$ cat config.mk
export PLATFORM = ihp-sg13g2
export DESIGN_NAME = jk_bank_ctrl_flat
export DESIGN_NICKNAME = d
export VERILOG_FILES = /design/src/rtl/jk_bank_ctrl_pkg.sv /design/src/rtl/jk_bank_ctrl_if.sv /design/src/rtl/jk_bank_ctrl_cell.sv /design/src/rtl/jk_bank_ctrl.sv /design/src/flat_wrapper.sv
export SDC_FILE = /design/constraint.sdc
export NUM_CORES = 1
export LEC_CHECK = 0
export BUFFER_PORTS_ARGS = -buffer_cell sg13g2_buf_1
export CAP_MARGIN = 30
export CORE_MARGIN = 25
export CORE_UTILIZATION = 25
export CTS_BUF_LIST = sg13g2_buf_4 sg13g2_buf_8
export CTS_CLUSTER_DIAMETER = 80
export DETAILED_ROUTE_END_ITERATION = 8
export GPL_TIMING_DRIVEN = 0
export HOLD_SLACK_MARGIN = 0.02
export SLEW_MARGIN = 20
export SYNTH_ARGS = -nofsm -noshare
export SYNTH_HDL_FRONTEND = slang
export SYNTH_HIERARCHICAL = 1
export SYNTH_SLANG_ARGS = --single-unit
$ cat constraint.sdc
create_clock -name clk -period 1.6 [get_ports clk]
set_clock_uncertainty 0.1 [all_clocks]
set_input_delay 0.32 -clock clk [delete_from_list [all_inputs] [get_ports clk]]
set_output_delay 0.32 -clock clk [all_outputs]
set_load 0.02 [all_outputs]
$ cat src/rtl/jk_bank_ctrl_pkg.sv
// rtl/jk_bank_ctrl_pkg.sv - opcode and FSM state types for the JK bank controller
package jk_ctrl_pkg;

    typedef logic [2:0] op_t;

    localparam op_t OP_NOP    = 3'd0;
    localparam op_t OP_SET    = 3'd1;
    localparam op_t OP_CLEAR  = 3'd2;
    localparam op_t OP_TOGGLE = 3'd3;
    localparam op_t OP_LOAD   = 3'd4;
    localparam op_t OP_UP     = 3'd5;
    localparam op_t OP_DOWN   = 3'd6;

    typedef enum logic [1:0] {
        IDLE  = 2'd0,
        EXEC  = 2'd1,
        COUNT = 2'd2,
        DONE  = 2'd3
    } state_t;

endpackage

$ cat src/rtl/jk_bank_ctrl_if.sv
// rtl/jk_bank_ctrl_if.sv - command handshake and bank observation bus
interface jk_bank_ctrl_if
    import jk_ctrl_pkg::*;
#(
    parameter int WIDTH = 4,
    parameter int CNT_W = 8
);
    logic             cmd_valid;
    logic             cmd_ready;
    op_t              cmd_op;
    logic [WIDTH-1:0] cmd_data;
    logic [CNT_W-1:0] cmd_count;
    logic [WIDTH-1:0] j_drv;
    logic [WIDTH-1:0] k_drv;
    logic [WIDTH-1:0] q;
    logic             busy;
    logic             done;

    modport master (
        output cmd_valid, cmd_op, cmd_data, cmd_count,
        input  cmd_ready, j_drv, k_drv, q, busy, done
    );

    modport slave (
        input  cmd_valid, cmd_op, cmd_data, cmd_count,
        output cmd_ready, j_drv, k_drv, q, busy, done
    );

endinterface

$ cat src/rtl/jk_bank_ctrl_cell.sv
// rtl/jk_bank_ctrl_cell.sv - single JK flip-flop with synchronous active-high reset
module jk_cell (
    input  logic clk_i,
    input  logic rst_i,
    input  logic j_i,
    input  logic k_i,
    output logic q_o,
    output logic qbar_o
);
    logic q_q;

    always_ff @(posedge clk_i) begin
        if (rst_i) begin
            q_q <= 1'b0;
        end else begin
            case ({j_i, k_i})
                2'b01:   q_q <= 1'b0;
                2'b10:   q_q <= 1'b1;
                2'b11:   q_q <= ~q_q;
                default: q_q <= q_q;
            endcase
        end
    end

    assign q_o    = q_q;
    assign qbar_o = ~q_q;

endmodule

$ cat src/rtl/jk_bank_ctrl.sv
// rtl/jk_bank_ctrl.sv - command FSM driving a bank of JK cells via the excitation rule
module jk_bank_ctrl
    import jk_ctrl_pkg::*;
#(
    parameter int WIDTH = 4,
    parameter int CNT_W = 8
) (
    input  logic          clk,
    input  logic          rst,
    jk_bank_ctrl_if.slave bus
);
    state_t           state_q, state_d;
    op_t              op_q, op_d;
    logic [WIDTH-1:0] data_q, data_d;
    logic [CNT_W-1:0] cnt_q, cnt_d;
    logic [WIDTH-1:0] q_w, nxt, j_w, k_w;
    logic [WIDTH-1:0] unused_qbar;
    logic             ready_w, done_w;

    always_ff @(posedge clk) begin
        if (rst) begin
            state_q <= IDLE;
            op_q    <= OP_NOP;
            data_q  <= '0;
            cnt_q   <= '0;
        end else begin
            state_q <= state_d;
            op_q    <= op_d;
            data_q  <= data_d;
            cnt_q   <= cnt_d;
        end
    end

    // Target state of the bank for the captured op; reserved codes hold like NOP.
    always_comb begin
        nxt = q_w;
        case (op_q)
            OP_SET:    nxt = '1;
            OP_CLEAR:  nxt = '0;
            OP_TOGGLE: nxt = ~q_w;
            OP_LOAD:   nxt = data_q;
            OP_UP:     nxt = q_w + WIDTH'(1);
            OP_DOWN:   nxt = q_w - WIDTH'(1);
            default:   nxt = q_w;
        endcase
    end

    always_comb begin
        state_d = state_q;
        op_d    = op_q;
        data_d  = data_q;
        cnt_d   = cnt_q;
        j_w     = '0;
        k_w     = '0;
        ready_w = 1'b0;
        done_w  = 1'b0;
        case (state_q)
            IDLE: begin
                ready_w = 1'b1;
                if (bus.cmd_valid) begin
                    op_d   = bus.cmd_op;
                    data_d = bus.cmd_data;
                    cnt_d  = bus.cmd_count;
                    if (bus.cmd_op == OP_UP || bus.cmd_op == OP_DOWN) begin
                        state_d = (bus.cmd_count == '0) ? DONE : COUNT;
                    end else begin
                        state_d = EXEC;
                    end
                end
            end
            EXEC: begin
                j_w     = nxt & ~q_w;
                k_w     = ~nxt & q_w;
                state_d = DONE;
            end
            COUNT: begin
                j_w   = nxt & ~q_w;
                k_w   = ~nxt & q_w;
                cnt_d = cnt_q - CNT_W'(1);
                if (cnt_q == CNT_W'(1)) begin
                    state_d = DONE;
                end
            end
            DONE: begin
                done_w  = 1'b1;
                state_d = IDLE;
            end
            default: state_d = IDLE;
        endcase
    end

    for (genvar i = 0; i < WIDTH; i++) begin : g_cell
        jk_cell u_cell (
            .clk_i  (clk),
            .rst_i  (rst),
            .j_i    (j_w[i]),
            .k_i    (k_w[i]),
            .q_o    (q_w[i]),
            .qbar_o (unused_qbar[i])
        );
    end

    assign bus.cmd_ready = ready_w;
    assign bus.done      = done_w;
    assign bus.busy      = (state_q != IDLE);
    assign bus.j_drv     = j_w;
    assign bus.k_drv     = k_w;
    assign bus.q         = q_w;

endmodule

$ cat src/flat_wrapper.sv
// flat-port wrapper written by rule: the top's interface ports become plain ports
module jk_bank_ctrl_flat import jk_ctrl_pkg::*;
#(
    parameter int WIDTH = 4,
    parameter int CNT_W = 8
)
  (clk, rst, bus_cmd_valid, bus_cmd_op, bus_cmd_data, bus_cmd_count, bus_cmd_ready, bus_j_drv, bus_k_drv, bus_q, bus_busy, bus_done);
  jk_bank_ctrl_if #(.WIDTH(WIDTH), .CNT_W(CNT_W)) bus_i ();
  input  logic clk;
  input  logic rst;
  input wire logic [$bits(bus_i.cmd_valid)-1:0] bus_cmd_valid;
  input wire logic [$bits(bus_i.cmd_op)-1:0] bus_cmd_op;
  input wire logic [$bits(bus_i.cmd_data)-1:0] bus_cmd_data;
  input wire logic [$bits(bus_i.cmd_count)-1:0] bus_cmd_count;
  output wire logic [$bits(bus_i.cmd_ready)-1:0] bus_cmd_ready;
  output wire logic [$bits(bus_i.j_drv)-1:0] bus_j_drv;
  output wire logic [$bits(bus_i.k_drv)-1:0] bus_k_drv;
  output wire logic [$bits(bus_i.q)-1:0] bus_q;
  output wire logic [$bits(bus_i.busy)-1:0] bus_busy;
  output wire logic [$bits(bus_i.done)-1:0] bus_done;
  assign bus_i.cmd_valid = bus_cmd_valid;
  assign bus_i.cmd_op = bus_cmd_op;
  assign bus_i.cmd_data = bus_cmd_data;
  assign bus_i.cmd_count = bus_cmd_count;
  assign bus_cmd_ready = bus_i.cmd_ready;
  assign bus_j_drv = bus_i.j_drv;
  assign bus_k_drv = bus_i.k_drv;
  assign bus_q = bus_i.q;
  assign bus_busy = bus_i.busy;
  assign bus_done = bus_i.done;
  jk_bank_ctrl #(.WIDTH(WIDTH), .CNT_W(CNT_W)) u_core (.clk(clk), .rst(rst), .bus(bus_i));
endmodule
## Yosys cells after proc, flatten, opt, wreduce, memory -nomap -nowiden

Index checks and enable logic that the tools add are counted.
Widths: inputs -> output; s select.

- Register bits after elaboration: 21
- Input bits: 18
- Output and inout port bits: 15
- Word-level logic and storage cells: 74

- $add $sub $neg: 3
- Eq/ne operators: 26
- Muxes and demuxes: 16
- Bitwise logic cells: 8
- Reductions and logical operators: 13

Operators with widths:

| operator | count |
|---|---|
| $pmux 4 s6 | 1 |
| $eq 2x2->1 const B | 10 |
| $pmux 8 s2 | 1 |
| $eq 3x3->1 const B | 5 |
| $pmux 1 s3 | 4 |
| $reduce_bool 3->1 | 4 |
| $eq 2x1->1 const B | 5 |
| $and 4x4->4 | 2 |
| $eq 8x1->1 const B | 1 |
| $logic_not 8->1 | 1 |
| $mux 4 | 2 |
| $mux 8 | 1 |
| $not 4->4 | 2 |
| $pmux 2 s4 | 1 |
| $sub 8x1->8 const B | 1 |
| $eq 3x2->1 const B | 2 |
| $mux 2 | 3 |
| $reduce_and 2->1 | 3 |
| $add 4x1->4 const B | 1 |
| $not 1->1 | 4 |
| $reduce_bool 2->1 | 2 |
| $sub 4x1->4 const B | 1 |
| $eq 3x1->1 const B | 1 |
| $mux 1 | 3 |
| 5 further kinds | 5 |

## Depth between registers and ports, before layout

- Word-level depth: 7
- Mapped depth: 8
- Gate-level depth less buffers: 7

## Hierarchy

The synthesis kept the hierarchy.

By module, submodules not included:

| module | instances | cells each | area an instance (um^2) | sequential area each (um^2) |
|---|---|---|---|---|
| jk_bank_ctrl | 1 | 186 | 2,485.6 | 832.8 |
| jk_cell | 4 | 6 | 94.3 | 49.0 |

## Least setup slack after synthesis

No wires, ideal clock.

- Path kind: register to output
- Start point: register u_core.g_cell[0].u_cell.q_q
- End point: output port bus_k_drv[3]
- Data arrival time: 1,068 ps
- Data required time: 1,180 ps
- Path slack: 112 ps
- Cell stages (with the launch flop): 7
- Buffers on the path: 1
- Cell sequence: dfrbpq_1 -> buf_8 -> and3_1 -> mux2_1 -> o21ai_1 -> nor4_1 -> and3_1

- Longest elaborated chain between the ends: 5
- Elaborated cells between the ends (all ways): 6

RTL lines:

| item | line | text |
|---|---|---|
| start: declaration | jk_bank_ctrl_cell.sv:10 | `logic q_q;` |
| start signal: assignment | jk_bank_ctrl_cell.sv:19 | `2'b11: q_q <= ~q_q;` |
| start signal: assignment | jk_bank_ctrl_cell.sv:20 | `default: q_q <= q_q;` |
| $sub 4x1->4 / $add 4x1->4 (equally long branches) | jk_bank_ctrl.sv:43, jk_bank_ctrl.sv:42 |  |
| $pmux 4 s6 (*) | jk_bank_ctrl.sv:37 | `case (op_q)` |
| $not 4->4 (*) | jk_bank_ctrl.sv:73, jk_bank_ctrl.sv:78 |  |
| $and 4x4->4 (*) | jk_bank_ctrl.sv:73, jk_bank_ctrl.sv:78 |  |
| $mux 4 (*) | n/a |  |
| end: declaration | flat_wrapper.sv:17 | `output wire logic [$bits(bus_i.k_drv)-1:0] bus_k_drv;` |

Mark *: on every way between the ends. The rest lies on a longest branch, timed or not.

## Worst setup path in the final report

- Start point: register u_core.op_q[1]
- End point: output port bus_k_drv[3]

- Longest elaborated chain between the ends: 5
- Elaborated cells between the ends (all ways): 10

RTL lines:

| item | line | text |
|---|---|---|
| start: declaration | jk_bank_ctrl.sv:13 | `op_t op_q, op_d;` |
| start signal: assignment | jk_bank_ctrl.sv:28 | `op_q <= op_d;` |
| $eq 3x3->1, or another cell as far along | jk_bank_ctrl.sv:37 |  |
| $pmux 4 s6 (*) | jk_bank_ctrl.sv:37 |  |
| $not 4->4 (*) | jk_bank_ctrl.sv:73, jk_bank_ctrl.sv:78 |  |
| $and 4x4->4 (*) | jk_bank_ctrl.sv:73, jk_bank_ctrl.sv:78 |  |
| $mux 4 (*) | n/a |  |

Marks and branches as above.

==> results.md <==
* Outcome: finished, violations left
* Failing checks: negative setup slack
* Switching portion of total power at a little over a quarter
* Slew headroom at 90.7%
* Class of the worst hold path: in -> reg
* Layout Cells excl Fill at 287
* Tap Cells at 0
* Worst vdd ir at 0.00369 V
* Finish-stage setup viols at 5
* Largest net degree at the start of global routing at 9
* Final Hold Viols at 0
* Critical-path cell list: buf_2 -> nand3b_1 -> mux2_1 -> o21ai_1 -> nor4_2 -> and3_1 -> buf_8
* Placed cell area at around 3300 um^2
* RSZ-0062 raised after global routing: yes
* Vias in the first global route at roughly 1.5k
* Fin crit period at 1.70 ns
* Sw power at approximately 0.44 mW
* Power Density at 424 nW/um^2
* Setup ws final at -0.103 ns
* Die Span X at 157 um
* CP endpoint kind: output pin
* Placed insts at 266
* Nets at 304
* Critical Path Source Type: flop
* Cell internal pwr at ~1.2 mW
* Antenna cells at 0
* Number of buffers created by CTS at 5
* Cell family with most CP delay: simple AND/OR/NAND/NOR gates
* DRC errors left at 0
* Filler cells at approximately 700
* Synthesized area at 2840 um^2
* Slowest cell on crit path: dfrbpq_2
* Starting density of the core at 26.2%
* Max-fanout violation count at 0
* DR pass1 iterations at 4
* CP bufs+invs at 2
* Clock Path Buffers at 2
* Worst Tran Pin Value at 0.234 ns
* First-pass GRT wire length at 9910 um
* Wire length on Metal3 at 2410 um
* First DRT Iteration DRCs at 139
* Clock latency reported for the late side of the worst-skew pair at 0.20 ns
* Max Slew Vio Count at 0
* Die area at 24500 um^2
* Period utilization at 106%
* CTS clk-pin slew, worst paths at 0.05 ns
* Required @ worst endpoint at 1.18 ns
* Critical path class: reg -> out
* Hold Crit Start: bus_cmd_data[1]
* Fmax at 587 MHz
* Wire length on Metal4 at 215 um
* Drt via density at 5.66
* Rows at 27
* Final total power at 1.60 mW
* CTS root buf: buf_4
* Routed via count at 1623
* # Max-Cap Violations at 0
* # clock sinks at 21
* DIE HEIGHT at 157 um
* H-tree depth at 2
* Pre-CTS WS at -0.0939 ns
* Warnings, synthesis at 8
* Syn_area_per_cell at 13.8 um^2
* P_leak at between 400 and 500 nW
* GRT Util Overall at 3.62%
* Initial antenna violation count at 0
* Worst setup startpoint: u_core/op_q[1]
* Post-Syn Instances at 206
* CP Max Fanout at 3
* Crit Reg-Reg Startpoint: u_core/state_q[0]
* Antenna-violating nets left at 0
* DR WL/cell at approximately 23 um
* Core area at 10800 um^2
* # IOs at 33
* Routability cong. at 0.478
* Area delta synth->final at 32.5%
* Clock share of power at 15.9%
* Wirelength, routed at 6550 um
* Wl on Metal2 at 3930 um
* CP peak stage delay at 0.21 ns
* IO Port Bufs at 31
* Data arrival time of the critical path at 1.28 ns
* DPL Wire Length at 4910 um
* Share of cells above drive strength 1 at 17.4%
* CTS tree: done
* Logic pwr share at around a third
* Sequential power share at 52.1%
* Post-route cell area at 3760 um^2
* Grt total ovfl at 0
registers in the layout (all words and copies together) (netlist names):
signal / cells
u_core/cnt_q: 8
u_core/data_q: 4
u_core/g_cell.u_cell/q_o: 4
u_core/op_q: 3
u_core/state_q: 2
path summary, 6_finish.rpt:
path                                          to  slack [ns]  cells past startpoint
worst max-delay path                bus_k_drv[3]       -0.10                      7
worst min-delay path            u_core/data_q[1]        0.19                      3
worst max register to register   u_core/cnt_q[7]        0.19                      7
worst min register to register  u_core/data_q[1]        0.21                      2
layout make-up:
cell class | count | area (um^2) | share of cell area (%)
repair buffers | 59 | 668 | 17.7
tie cells | 21 | 152 | 4.05
clock inverters | 3 | 16.3 | 0.434
plain buffers | 11 | 174 | 4.63
clock buffers | 5 | 72.6 | 1.93
flip-flops and latches | 21 | 1040 | 27.6
multi-input cells | 156 | 1580 | 42.1
inverters | 11 | 59.9 | 1.59
tightest hold or removal path: stages:
cell     delay [ns]
buf_1          0.05
nand2_1        0.03
a21oi_1        0.05
per-stage QoR:
step	TNS (ns)	utilization, %	hold WS, ns
CTS	-0.245	33.3	0.182
floorplan	0	-	0.176
finish	-0.383	34.8	0.188
global placement	0	29.4	0.189
global route	-1.03	34.8	0.193
detailed placement	-0.137	30.3	0.194
power by group through the flow:
stage | Sequential (mW) | Combinational, mW | Clock [mW]
after floorplan | 0.838 | 0.298 | 0
after global placement | 0.839 | 0.391 | 0
after detailed placement | 0.834 | 0.420 | 0
after CTS | 0.827 | 0.471 | 0.263
after global routing | 0.837 | 0.563 | 0.281
final | 0.831 | 0.511 | 0.253
per-layer routing:
layer   global-route usage [%]  vias to the layer above  part of all wire [%]
Metal1                       -                      872                     -
Metal3                    4.55                       57                    37
Metal5                       0                        -                     0
Metal2                    10.7                      694                    60
Metal4                       0                        0                   3.3
placed cells by master, fill, tap and decap left out, types with 4 or more instances in the layout:
master	instances
buf_2	8
a221oi_1	6
a21oi_2	5
nor2_1	12
nor2b_1	5
dfrbpq_1	16
nand3_1	7
buf_8	7
a22oi_1	4
buf_4	7
a21oi_1	12
o21ai_1	17
nand4_1	6
nand2_1	26
tiehi	21
nor3_1	7
nand2b_1	10
dfrbpq_2	5
inv_1	14
buf_16	5
and3_1	4
nor3_2	5
buf_1	48
and2_1	5
what timing repair did:
| item | in CTS | in global routing |
|---|---|---|
| pin swaps | 10 | 5 |
| gates resized for setup | 37 | 16 |
| setup buffers | 8 | 7 |
| setup endpoints to repair | 6 | 8 |
| hold buffers | 0 | 0 |
No activity file was read; power rests on OpenSTA's default activity.
